===== src/rtl/reg_file_param.sv =====
// Parameterised two-read, one-write register file with registered read ports,
// optional hardwired-zero entry 0, optional write-first bypass and a bulk-clear sequencer.
//
// state   | meaning
// --------+---------------------------------------------------------------
// S_IDLE  | normal operation: writes accepted, bypass active, i_clear armed
// S_CLEAR | sweeping mem[cnt] to zero, one entry per cycle; writes dropped
module reg_file_param #(
  parameter int DATA_W   = 32,
  parameter int ADDR_W   = 5,
  parameter int ZERO_REG = 1,
  parameter int BYPASS   = 1
) (
  input  logic              i_clk,
  input  logic              i_rst,
  input  logic [ADDR_W-1:0] i_readAdd1,
  input  logic [ADDR_W-1:0] i_readAdd2,
  input  logic              i_readEn1,
  input  logic              i_readEn2,
  output logic [DATA_W-1:0] o_readData1,
  output logic [DATA_W-1:0] o_readData2,
  input  logic              i_writeEn,
  input  logic [ADDR_W-1:0] i_writeAdd,
  input  logic [DATA_W-1:0] i_writeData,
  input  logic              i_clear,
  output logic              o_busy,
  output logic              o_clearDone
);

  localparam int                DEPTH = 2 ** ADDR_W;
  localparam logic [ADDR_W-1:0] LAST  = ADDR_W'(DEPTH - 1);

  typedef enum logic {
    S_IDLE  = 1'b0,
    S_CLEAR = 1'b1
  } state_t;

  state_t              r_state;
  state_t              w_state_next;
  logic [ADDR_W-1:0]   r_cnt;
  logic [ADDR_W-1:0]   w_cnt_next;
  logic [DATA_W-1:0]   r_mem [DEPTH];
  logic [DATA_W-1:0]   r_readData1;
  logic [DATA_W-1:0]   r_readData2;
  logic                r_clearDone;
  logic                w_busy;
  logic                w_clear_last;
  logic                w_wr_ok;
  logic [DATA_W-1:0]   w_rd1;
  logic [DATA_W-1:0]   w_rd2;

  always_ff @(posedge i_clk) begin
    if (i_rst) begin
      r_state <= S_IDLE;
      r_cnt   <= '0;
    end else begin
      r_state <= w_state_next;
      r_cnt   <= w_cnt_next;
    end
  end

  // cnt is forced back to zero on the last entry rather than allowed to wrap
  always_comb begin
    w_state_next = r_state;
    w_cnt_next   = r_cnt;
    case (r_state)
      S_IDLE: begin
        w_cnt_next = '0;
        if (i_clear) begin
          w_state_next = S_CLEAR;
        end
      end
      S_CLEAR: begin
        if (r_cnt == LAST) begin
          w_state_next = S_IDLE;
          w_cnt_next   = '0;
        end else begin
          w_cnt_next = r_cnt + ADDR_W'(1);
        end
      end
      default: begin
        w_state_next = S_IDLE;
        w_cnt_next   = '0;
      end
    endcase
  end

  always_comb begin
    w_busy       = (r_state == S_CLEAR);
    w_clear_last = w_busy && (r_cnt == LAST);
    w_wr_ok      = (r_state == S_IDLE) && i_writeEn &&
                   !((ZERO_REG != 0) && (i_writeAdd == '0));
  end

  always_ff @(posedge i_clk) begin
    if (i_rst) begin
      for (int i = 0; i < DEPTH; i++) begin
        r_mem[i] <= '0;
      end
    end else if (w_busy) begin
      r_mem[r_cnt] <= '0;
    end else if (w_wr_ok) begin
      r_mem[i_writeAdd] <= i_writeData;
    end
  end

  // w_wr_ok already excludes CLEAR and a discarded write to entry 0
  always_comb begin
    if ((ZERO_REG != 0) && (i_readAdd1 == '0)) begin
      w_rd1 = '0;
    end else if ((BYPASS != 0) && w_wr_ok && (i_writeAdd == i_readAdd1)) begin
      w_rd1 = i_writeData;
    end else begin
      w_rd1 = r_mem[i_readAdd1];
    end
    if ((ZERO_REG != 0) && (i_readAdd2 == '0)) begin
      w_rd2 = '0;
    end else if ((BYPASS != 0) && w_wr_ok && (i_writeAdd == i_readAdd2)) begin
      w_rd2 = i_writeData;
    end else begin
      w_rd2 = r_mem[i_readAdd2];
    end
  end

  always_ff @(posedge i_clk) begin
    if (i_rst) begin
      r_readData1 <= '0;
      r_readData2 <= '0;
      r_clearDone <= 1'b0;
    end else begin
      if (i_readEn1) begin
        r_readData1 <= w_rd1;
      end
      if (i_readEn2) begin
        r_readData2 <= w_rd2;
      end
      r_clearDone <= w_clear_last;
    end
  end

  assign o_readData1 = r_readData1;
  assign o_readData2 = r_readData2;
  assign o_busy      = w_busy;
  assign o_clearDone = r_clearDone;

endmodule

===== config.mk =====
export PLATFORM = ihp-sg13g2
export DESIGN_NAME = reg_file_param
export DESIGN_NICKNAME = d
export VERILOG_FILES = /design/src/rtl/reg_file_param.sv
export SDC_FILE = /design/constraint.sdc
export NUM_CORES = 2
export LEC_CHECK = 0
export BUFFER_PORTS_ARGS = -buffer_cell sg13g2_buf_4
export CAP_MARGIN = 25
export CORE_ASPECT_RATIO = 0.9
export CORE_MARGIN = 30
export CORE_UTILIZATION = 40
export CTS_CLUSTER_DIAMETER = 120
export DETAILED_ROUTE_END_ITERATION = 12
export PLACE_DENSITY = 0.62
export SLEW_MARGIN = 30
export SYNTH_ARGS = -nofsm -noshare
export SYNTH_HDL_FRONTEND = slang
export SYNTH_SLANG_ARGS = --single-unit

===== constraint.sdc =====
create_clock -name i_clk -period 2.2 [get_ports i_clk]
set_clock_uncertainty 0.05 [all_clocks]
set_input_delay 0.33 -clock i_clk [delete_from_list [all_inputs] [get_ports i_clk]]
set_output_delay 0.33 -clock i_clk [all_outputs]
set_load 0.1 [all_outputs]

===== ihp-sg13g2_excerpts/config.mk =====
# From ihp-sg13g2/config.mk (excerpt)
# The design's config.mk overrides what is set with ?=.
export DONT_USE_CELLS += \
sg13g2_lgcp_1 \
sg13g2_sighold \
sg13g2_slgcp_1 \
sg13g2_dfrbp_2
export MIN_ROUTING_LAYER    ?= Metal2
export MAX_ROUTING_LAYER    ?= Metal5

===== ihp-sg13g2_excerpts/tech.lef =====
# From ihp-sg13g2/lef/sg13g2_tech.lef (excerpt)
LAYER Metal1
  TYPE ROUTING ;
  DIRECTION HORIZONTAL ;
  PITCH 0.42 ;
  WIDTH 0.16 ;
END Metal1
LAYER Metal2
  TYPE ROUTING ;
  DIRECTION VERTICAL ;
  PITCH 0.48 ;
  WIDTH 0.20 ;
END Metal2
LAYER Metal3
  TYPE ROUTING ;
  DIRECTION HORIZONTAL ;
  PITCH 0.42 ;
  WIDTH 0.20 ;
END Metal3
LAYER Metal4
  TYPE ROUTING ;
  DIRECTION VERTICAL ;
  PITCH 0.48 ;
  WIDTH 0.20 ;
END Metal4
LAYER Metal5
  TYPE ROUTING ;
  DIRECTION HORIZONTAL ;
  PITCH 0.42 ;
  WIDTH 0.20 ;
END Metal5
# From ihp-sg13g2/lef/sg13g2_stdcell.lef (excerpt)
SITE CoreSite
  CLASS CORE ;
  SIZE 0.48 BY 3.78 ;
END CoreSite

===== ihp-sg13g2_excerpts/setRC.tcl =====
# From ihp-sg13g2/setRC.tcl (excerpt)
# Resistance in kohm and capacitance in pF, per um of wire. Final timing uses extracted values instead.
set_layer_rc -layer Metal2 -resistance 2.53519E-03 -capacitance 1.69121E-04
set_layer_rc -layer Metal3 -resistance 1.54329E-03 -capacitance 1.82832E-04
set_layer_rc -layer Metal4 -resistance 6.31424E-04 -capacitance 1.66454E-04
set_layer_rc -layer Metal5 -resistance 6.84051E-04 -capacitance 8.57431E-05
set_wire_rc -signal -resistance 2.07259E-03 -capacitance 1.73072E-04
set_wire_rc -clock -resistance 2.48603E-03 -capacitance 1.44812E-04

===== ihp-sg13g2_excerpts/cells.lib =====
/* Parts of the Liberty data used for synthesis and timing (excerpt, values as in the source).
   Cells: for some kinds of gate, the type with the most instances after synthesis. It also covers
   part of the worst setup path after synthesis. Delay tables are given for some arcs of that path,
   cut to the rows and columns near its slews and loads. Of an arc's conditions, only those that set
   its delay on the path are kept. Further tables are examples, with their first few index points
   only. Other cells, attributes and tables are omitted. */
/* ihp-sg13g2/lib/sg13g2_stdcell_typ_1p20V_25C.lib */
library (sg13g2_stdcell_typ_1p20V_25C) {
  delay_model : table_lookup;
  capacitive_load_unit (1,pf);
  leakage_power_unit : "1pW";
  time_unit : "1ns";
  voltage_unit : "1V";
  nom_temperature : 25;
  nom_voltage : 1.2;
  operating_conditions (sg13g2_stdcell_typ_1p20V_25C) {
    process : 1;
    temperature : 25;
    voltage : 1.2;
  }
  power_lut_template (POWER_7x7ds1) {
    variable_1 : input_transition_time;
    variable_2 : total_output_net_capacitance;
  }
  lu_table_template (TIMING_DELAY_7x7ds1) {
    variable_1 : input_net_transition;
    variable_2 : total_output_net_capacitance;
  }
  power_lut_template (passive_POWER_7x1ds1) {
    variable_1 : input_transition_time;
  }
  cell (sg13g2_a221oi_1) {
    area : 14.5152;
    pin (Y) {
      direction : "output";
      function : "!((A1*A2)+(B1*B2)+C1)";
      timing () {
        related_pin : "B1";
        timing_sense : negative_unate;
        timing_type : combinational;
        when : "(A1 * !A2 * B2 * !C1)";
        cell_rise (TIMING_DELAY_7x7ds1) {
          index_1 ("0.0186, 0.0966");
          index_2 ("0.001, 0.0234");
          values ( \
            "0.0954356, 0.296232", \
            "0.122105, 0.32595" \
          );
        }
      }
    }
    pin (A1) {
      direction : "input";
      capacitance : 0.00296655;
      rise_capacitance : 0.00294125;
      fall_capacitance : 0.00299185;
    }
    pin (A2) {
      direction : "input";
      capacitance : 0.00300247;
      rise_capacitance : 0.00305076;
      fall_capacitance : 0.00295419;
    }
    pin (B1) {
      direction : "input";
      capacitance : 0.00292453;
      rise_capacitance : 0.00291621;
      fall_capacitance : 0.00293285;
    }
    pin (B2) {
      direction : "input";
      capacitance : 0.00302059;
      rise_capacitance : 0.00308525;
      fall_capacitance : 0.00295594;
    }
    pin (C1) {
      direction : "input";
      capacitance : 0.0028559;
      rise_capacitance : 0.00293337;
      fall_capacitance : 0.00277843;
    }
  }
  cell (sg13g2_and2_2) {
    area : 10.8864;
    pin (X) {
      direction : "output";
      function : "(A*B)";
      timing () {
        related_pin : "B";
        timing_sense : positive_unate;
        timing_type : combinational;
        cell_rise (TIMING_DELAY_7x7ds1) {
          index_1 ("0.0186, 0.0966");
          index_2 ("0.001, 0.0468");
          values ( \
            "0.0863817, 0.164218", \
            "0.119986, 0.198528" \
          );
        }
      }
    }
    pin (A) {
      direction : "input";
      capacitance : 0.00253864;
      rise_capacitance : 0.00254264;
      fall_capacitance : 0.00253463;
    }
    pin (B) {
      direction : "input";
      capacitance : 0.00255322;
      rise_capacitance : 0.00261141;
      fall_capacitance : 0.00249503;
    }
  }
  cell (sg13g2_buf_16) {
    area : 45.36;
    pin (X) {
      direction : "output";
      function : "A";
      timing () {
        related_pin : "A";
        timing_sense : positive_unate;
        timing_type : combinational;
        cell_fall (TIMING_DELAY_7x7ds1) {
          index_1 ("0.3294, 0.6408");
          index_2 ("0.001, 0.3744, 0.624");
          values ( \
            "0.160312, 0.234926, 0.270804", \
            "0.208986, 0.292811, 0.329244" \
          );
        }
      }
    }
    pin (A) {
      direction : "input";
      capacitance : 0.0170499;
      rise_capacitance : 0.0173358;
      fall_capacitance : 0.016764;
    }
  }
  cell (sg13g2_dfrbpq_1) {
    area : 48.9888;
    cell_leakage_power : 510.516;
    pin (Q) {
      direction : "output";
      function : "IQ";
      timing () {
        related_pin : "CLK";
        timing_sense : non_unate;
        timing_type : rising_edge;
        cell_fall (TIMING_DELAY_7x7ds1) {
          index_1 ("0.0186, 0.0966");
          index_2 ("0.108, 0.18");
          values ( \
            "0.396453, 0.555453", \
            "0.434144, 0.593605" \
          );
        }
      }
    }
    pin (CLK) {
      direction : "input";
      capacitance : 0.00276968;
      rise_capacitance : 0.00296935;
      fall_capacitance : 0.00253673;
      internal_power () {
        rise_power (passive_POWER_7x1ds1) {
          index_1 ("0.0186, 0.0966, 0.174");
          values ( \
            "0.0110468, 0.0106605, 0.0106869" \
          );
        }
      }
    }
    pin (D) {
      direction : "input";
      capacitance : 0.00141962;
      rise_capacitance : 0.00140953;
      fall_capacitance : 0.00142972;
    }
    pin (RESET_B) {
      direction : "input";
      capacitance : 0.00508666;
      rise_capacitance : 0.00509659;
      fall_capacitance : 0.00507838;
    }
    ff (IQ,IQN) {
      clear : "RESET_B'";
      clocked_on : "CLK";
      next_state : "D";
    }
  }
  cell (sg13g2_mux2_1) {
    area : 18.144;
    cell_leakage_power : 246.339;
    pin (X) {
      direction : "output";
      function : "(!S*A0)+(S*A1)";
      timing () {
        related_pin : "S";
        timing_sense : negative_unate;
        timing_type : combinational;
        when : "(A0 * !A1)";
        cell_fall (TIMING_DELAY_7x7ds1) {
          index_1 ("0.0186, 0.0966");
          index_2 ("0.001, 0.0234");
          values ( \
            "0.138607, 0.204684", \
            "0.171992, 0.237997" \
          );
        }
      }
      internal_power () {
        related_pin : "S";
        rise_power (POWER_7x7ds1) {
          index_1 ("0.0186, 0.0966, 0.174");
          index_2 ("0.001, 0.0234");
          values ( \
            "0.00907677, 0.00945737", \
            "0.00898543, 0.00934673", \
            "0.00895423, 0.00924473" \
          );
        }
      }
    }
    pin (A0) {
      direction : "input";
      capacitance : 0.00278055;
      rise_capacitance : 0.00282301;
      fall_capacitance : 0.00273808;
    }
    pin (A1) {
      direction : "input";
      capacitance : 0.00288461;
      rise_capacitance : 0.0029269;
      fall_capacitance : 0.00284232;
    }
    pin (S) {
      direction : "input";
      capacitance : 0.00505031;
      rise_capacitance : 0.00509659;
      fall_capacitance : 0.00500403;
    }
  }
  cell (sg13g2_nand2b_2) {
    area : 14.5152;
    pin (Y) {
      direction : "output";
      function : "!(!A_N*B)";
      timing () {
        related_pin : "A_N";
        timing_sense : positive_unate;
        timing_type : combinational;
        cell_fall (TIMING_DELAY_7x7ds1) {
          index_1 ("0.0186, 0.0966");
          index_2 ("0.001, 0.0468, 0.078");
          values ( \
            "0.0842136, 0.188233, 0.254974", \
            "0.122387, 0.226631, 0.293458" \
          );
        }
      }
    }
    pin (A_N) {
      direction : "input";
      capacitance : 0.00219968;
      rise_capacitance : 0.00223209;
      fall_capacitance : 0.00216728;
    }
    pin (B) {
      direction : "input";
      capacitance : 0.00561566;
      rise_capacitance : 0.00570838;
      fall_capacitance : 0.00552294;
    }
  }
  cell (sg13g2_nor2b_1) {
    area : 9.072;
    cell_leakage_power : 130.258;
    pin (Y) {
      direction : "output";
      function : "!(A+!B_N)";
    }
    pin (A) {
      direction : "input";
      capacitance : 0.00292348;
      rise_capacitance : 0.00299738;
      fall_capacitance : 0.00284958;
    }
    pin (B_N) {
      direction : "input";
      capacitance : 0.00226593;
      rise_capacitance : 0.00229613;
      fall_capacitance : 0.00223574;
    }
  }
  cell (sg13g2_nor3_2) {
    area : 16.3296;
    pin (Y) {
      direction : "output";
      function : "!(A+B+C)";
      timing () {
        related_pin : "C";
        timing_sense : negative_unate;
        timing_type : combinational;
        cell_rise (TIMING_DELAY_7x7ds1) {
          index_1 ("0.0186, 0.0966, 0.174");
          index_2 ("0.001, 0.0468");
          values ( \
            "0.0462979, 0.253526", \
            "0.0695274, 0.282839", \
            "0.0837911, 0.313448" \
          );
        }
      }
    }
    pin (A) {
      direction : "input";
      capacitance : 0.00575969;
      rise_capacitance : 0.00569391;
      fall_capacitance : 0.00582547;
    }
    pin (B) {
      direction : "input";
      capacitance : 0.0057518;
      rise_capacitance : 0.00575015;
      fall_capacitance : 0.00575344;
    }
    pin (C) {
      direction : "input";
      capacitance : 0.00557185;
      rise_capacitance : 0.00574315;
      fall_capacitance : 0.00540054;
    }
  }
  cell (sg13g2_o21ai_1) {
    area : 9.072;
    cell_leakage_power : 126.64;
    pin (Y) {
      direction : "output";
      function : "!((A1+A2)*B1)";
    }
    pin (A1) {
      direction : "input";
      capacitance : 0.00337155;
      rise_capacitance : 0.00346418;
      fall_capacitance : 0.00327892;
    }
    pin (A2) {
      direction : "input";
      capacitance : 0.0033406;
      rise_capacitance : 0.00352754;
      fall_capacitance : 0.00315366;
    }
    pin (B1) {
      direction : "input";
      capacitance : 0.00320963;
      rise_capacitance : 0.00329962;
      fall_capacitance : 0.00311964;
    }
  }
}

==> Cells and area after synthesis, for the excerpt's cell types <==
{ "synth_cells_by_type": {"columns": ["cell", "n", "total_area_um2"], "rows": [
  ["dfrbpq_1", 1095, 53642.7],
  ["mux2_1", 1035, 18779.0],
  ["nor2b_1", 967, 8772.6],
  ["o21ai_1", 199, 1805.3],
  ["buf_16", 39, 1769.0],
  ["a221oi_1", 20, 290.3],
  ["and2_2", 5, 54.4],
  ["nor3_2", 2, 32.7],
  ["nand2b_2", 1, 14.5],
  ["types not in the excerpt (30)", 1922, 33616.4],
  ["total", 5285, 118777.1]
]} }

==> Cell delays on the worst setup path before layout <==
Ideal clock, no wire load.
{ "synth_path_start": {"path_kind": "flip-flop to flip-flop", "launch_clock_arrival_ns": 0.0000} }
{ "synth_arcs": {"columns": ["cell", "pins", "edges", "input_transition_ns", "output_load_pF", "arc_delay_ns", "out_arrival_ns"], "rows": [
  ["dfrbpq_1", "CLK->Q", "rise->fall", 0.0000, 0.1192, 0.4123, 0.4123],
  ["buf_16", "A->X", "fall->fall", 0.3649, 0.0331, 0.1724, 0.5846],
  ["nand2b_2", "A_N->Y", "fall->fall", 0.0375, 0.0110, 0.1162, 0.7008],
  ["nor3_2", "C->Y", "fall->rise", 0.0488, 0.0124, 0.1076, 0.8084],
  ["nand4_1", "D->Y", "rise->fall", 0.1166, 0.0029, 0.1291, 0.9375],
  ["a221oi_1", "B1->Y", "fall->rise", 0.0757, 0.0027, 0.1300, 1.0675],
  ["buf_2", "A->X", "rise->rise", 0.1041, 0.0171, 0.1210, 1.1885],
  ["and2_2", "B->X", "rise->rise", 0.0492, 0.0087, 0.1127, 1.3012],
  ["buf_8", "A->X", "rise->rise", 0.0380, 0.0622, 0.0893, 1.3905],
  ["buf_16", "A->X", "rise->rise", 0.0447, 0.0510, 0.0785, 1.4690],
  ["mux2_1", "S->X", "rise->fall", 0.0277, 0.0014, 0.1438, 1.6128]
]} }
{ "synth_capture": {"arrival_time_ns": 1.6128, "required_time_ns": 2.0277, "slack_ns": 0.4149} }

==> impl_results.rst <==
.. list-table::
   :header-rows: 1

   * - Metric
     - Value
   * - Result of the run
     - complete, but fails checks
   * - Violated checks
     - fanout limit
   * - Num Clock Sinks
     - 1095
   * - Maximum clock insertion buffer count
     - 4
   * - Quantity of I/O buffers inserted on ports
     - 118
   * - Detailed Route WL
     - 328000 um
   * - Hold path start
     - r_mem[0][24]
   * - CTS buffer count
     - 186
   * - DR vias/cell
     - 6.67
   * - Critical path peak fanout
     - 8
   * - Mapped Area
     - 119000 um2
   * - Detailed-route DRC error count
     - 0
   * - Worst setup slack after layout
     - 16.0 ps
   * - Most numerous cell on the critical path
     - sg13g2_buf_4
   * - Wire length the detailed router placed on Metal2
     - 156000 um
   * - Die height
     - 577 um
   * - Initial standard-cell utilization of the core
     - 40.2%
   * - Clock edge transition at the registers on the reported setup and hold paths
     - 20 ps
   * - Pins over their fanout limit
     - 1
   * - CP peak stage delay
     - 370 ps
   * - Antenna diode count
     - 0
   * - PwrDens
     - 355 nW/um2
   * - Transition at the pin with the smallest max-transition slack
     - 796 ps
   * - Routed Antenna Nets
     - 0
   * - Total Die Area
     - 366000 um2
   * - Setup crit start kind
     - primary input
   * - CTS tree
     - done
   * - Fill cell total of the finished layout
     - 16200
   * - Critical-path top delay cell
     - sg13g2_dlygate4sd3_1
   * - Level count of the clock H-tree
     - 5
   * - Later-pin clock latency in the skew report
     - 450 ps
   * - Worst ir drop on vdd
     - 0.00653 V
   * - Detailed placer's ending HPWL
     - 253000 um
   * - Delay-heaviest family, CP
     - buffers and inverters
   * - Post-CTS setup buffer count
     - 0
   * - Share of cells above drive strength 1
     - 11.6%
   * - Number of global-route vias before repair
     - 48500
   * - Overflow after GRT
     - 0
   * - Depth of the most critical reg-to-reg path
     - 8
   * - Warnings from Yosys
     - 1
   * - Floorplan die width
     - 634 um
   * - Total negative slack for setup checks
     - 0 ps
   * - DP Worst Slack
     - -491 ps
   * - P&R area growth vs syn
     - 19.2%
   * - Max-capacitance violation count
     - 0
   * - Reg2Reg Setup Slack
     - 120 ps
   * - Number of antenna violations at the first check in global routing
     - 2
   * - Total of endpoints with negative setup slack in the final report
     - 0
   * - Final cell area excluding filler cells
     - 142000 um2
   * - Portion of the clock cycle consumed by the worst path in the final layout
     - 99.3%
   * - Final hold vios
     - 0
   * - Fmax
     - 458 MHz
   * - Smallest hold slack
     - 235 ps
   * - Wire length on Metal3
     - 158000 um
   * - Number of placement rows
     - 136
   * - Leakage power
     - 10.6 uW
   * - Hold Path Stages
     - 1
   * - I/O pin total
     - 119
   * - Required @ worst endpoint
     - 2460 ps
   * - Part of the Yosys area used for sequential elements
     - 45.2%
   * - Endpoint class of the critical path
     - flip-flop
   * - DRC marker count from the first detailed-route iteration
     - 3051
   * - Type of the worst setup path
     - primary input to flip-flop
   * - Critical path data arrival time
     - 2440 ps
   * - #FFs+latches synth
     - 1095
   * - Worst R2R Start
     - o_busy
   * - Routed wirelength normalized by instance count
     - 46.3 um
   * - Worst min-delay path category
     - flip-flop to flip-flop
   * - CTS Root Buffer Type
     - sg13g2_buf_16
   * - Core Util, Final
     - 48.0%
   * - Tapcell Cnt
     - 0
   * - Setup repair after global routing missed its margin
     - false
   * - Metal4 routed WL
     - 13200 um
   * - Sink of the worst hold path
     - r_mem[0][24]
   * - Cell-by-cell trace of the critical path
     - dlygate4sd3_1, buf_4, or2_1, nor2_2, buf_4, buf_2, and2_1, buf_4, buf_1, mux2_1
   * - Endpoint of the worst register-to-register path
     - r_mem[1][27]
   * - Pin count of the biggest net entering global routing
     - 17
   * - Remaining max-slew budget at the tightest pin
     - 68.2%
   * - Post-layout min period
     - 2180 ps
   * - Wire length of the first global-routing pass
     - 452000 um
   * - Net count, final
     - 7130
   * - Routability cong.
     - 0.501
   * - Total track usage
     - 11.2%
   * - Core area
     - 295000 um2
   * - Detailed-routing iteration count for the pre-antenna-repair pass
     - 6
   * - Synthesized netlist cell count
     - 5285
   * - Detailed-route via count
     - 47300
   * - Placement-stage cell area
     - 132000 um2
   * - Count of distinct cell types in the synthesized netlist
     - 39
   * - Max-slew violation total from the final report
     - 0
   * - Worst path buffer plus inverter count
     - 6
   * - Mean area per synthesized cell
     - 22.5 um2
-- registers in the layout, indices dropped and copies added (netlist names) --
name and count:
r_cnt 5, o_readData1 32, r_mem 1024, o_clearDone 1
o_readData2 32, o_busy 1
-- per-stage QoR --
stage | power (uW) | cells
6_report | 50200 | 7085
5_1_grt | 51100 | 7085
4_1_cts | 50100 | 7085
3_5_place_dp | 30800 | 6854
3_3_place_gp | 30800 | 6853
2_1_floorplan | 29700 | 6379
-- worst register-to-register path: cells and delay by family, from the launching register on --
kind	cells	stage delay, ps
buffers and inverters	4	800
DFF	1	230
and+or+nand+nor	3	710
muxes	1	140
-- cell usage in the layout (no fill, tap or decap), types with 36 or more instances in the layout --
master and n:
sg13g2_dfrbpq_1 1095, sg13g2_tiehi 1095, sg13g2_mux2_1 1035, sg13g2_nor2b_1 967, sg13g2_buf_1 516, sg13g2_mux4_1 482
sg13g2_buf_16 249, sg13g2_o21ai_1 199, sg13g2_buf_4 198, sg13g2_buf_2 197, sg13g2_a22oi_1 165, sg13g2_buf_8 153
sg13g2_nand2_1 139, sg13g2_and2_1 79, sg13g2_nand3b_1 67, sg13g2_nand2b_1 55, sg13g2_or2_1 54, sg13g2_nor2_1 51
sg13g2_a21oi_1 47, sg13g2_nand4_1 45, sg13g2_nand3_1 36
-- worst max-delay path by stage --
stage / cells after the start / endpoint / startpoint
2_1_floorplan: 10 / r_mem[24][15] / o_busy
3_3_place_gp: 8 / o_readData1[3] / i_readAdd1[3]
3_5_place_dp: 8 / o_readData1[6] / i_readAdd1[3]
4_1_cts: 8 / r_mem[12][27] / o_busy
5_1_grt: 8 / r_mem[8][27] / o_busy
6_report: 10 / r_mem[1][27] / i_rst
-- where the power goes --
part           internal, uW  switching, uW
sequential            27100           53.7
clock                 12900           6680
combinational          1590           1940
-- synthesized netlist by cell type, drive strengths merged --
master	count	area, um2
a21oi	51	484
a21o	10	127
nand2b	56	513
nand3	36	327
nor4	7	87.1
nand2	146	1090
nand3b	67	851
buf	643	8970
xnor2	8	116
and2	84	771
xor2	5	72.6
inv	20	111
nor2	54	403
dfrbpq	1095	53600
nand4	45	490
or3	3	38.1
mux4	482	18400
tiehi	1	7.26
a22oi	165	1790
nor2b	967	8770
o21ai	199	1810
or4	14	203
a221oi	20	290
or2	54	490
nor3	17	169
mux2	1035	18800
and4	1	14.5
-- layout make-up --
type	instances	area, um2	share of cell area (%)
clock buffers	195	8850	6.24
clock inverters	1	5.44	0.00384
inverters	20	111	0.0781
multi-input cells	3526	56100	39.6
flip-flops and latches	1095	53600	37.9
tie cells	1095	7950	5.61
repair buffers	1153	15000	10.6
-- cell families (layout without fill, tap and decap cells) --
kind of cell,Yosys count,after routing,share of synthesized area [%]
AOI/OAI and AO/OA,445,445,3.79
muxes,1517,1517,31.3
buffers and inverters,663,1369,7.65
DFF,1095,1095,45.2
xor gates and xnor gates,13,13,0.159
other,1,1095,0.00611
and+or+nand+nor,1551,1551,12.0
-- metal layers --
| layer | track usage (%) | vias to the layer above | part of all wire (%) |
|---|---|---|---|
| Metal2 | 25.0 | 22900 | 48 |
| Metal5 | 0.0191 | - | 0.12 |
| Metal3 | 19.7 | 1429 | 48 |
| Metal4 | 0.596 | 32 | 4.0 |
| Metal1 | - | 22900 | - |
-- timing repair --
item	in CTS	in global routing
hold buffers	35	0
pin swaps	0	1
gates resized for setup	1	0
endpoints found under the hold margin	94	0
setup endpoints to repair	2	2
gates cloned	0	0
No activity file was read; power rests on OpenSTA's default activity.
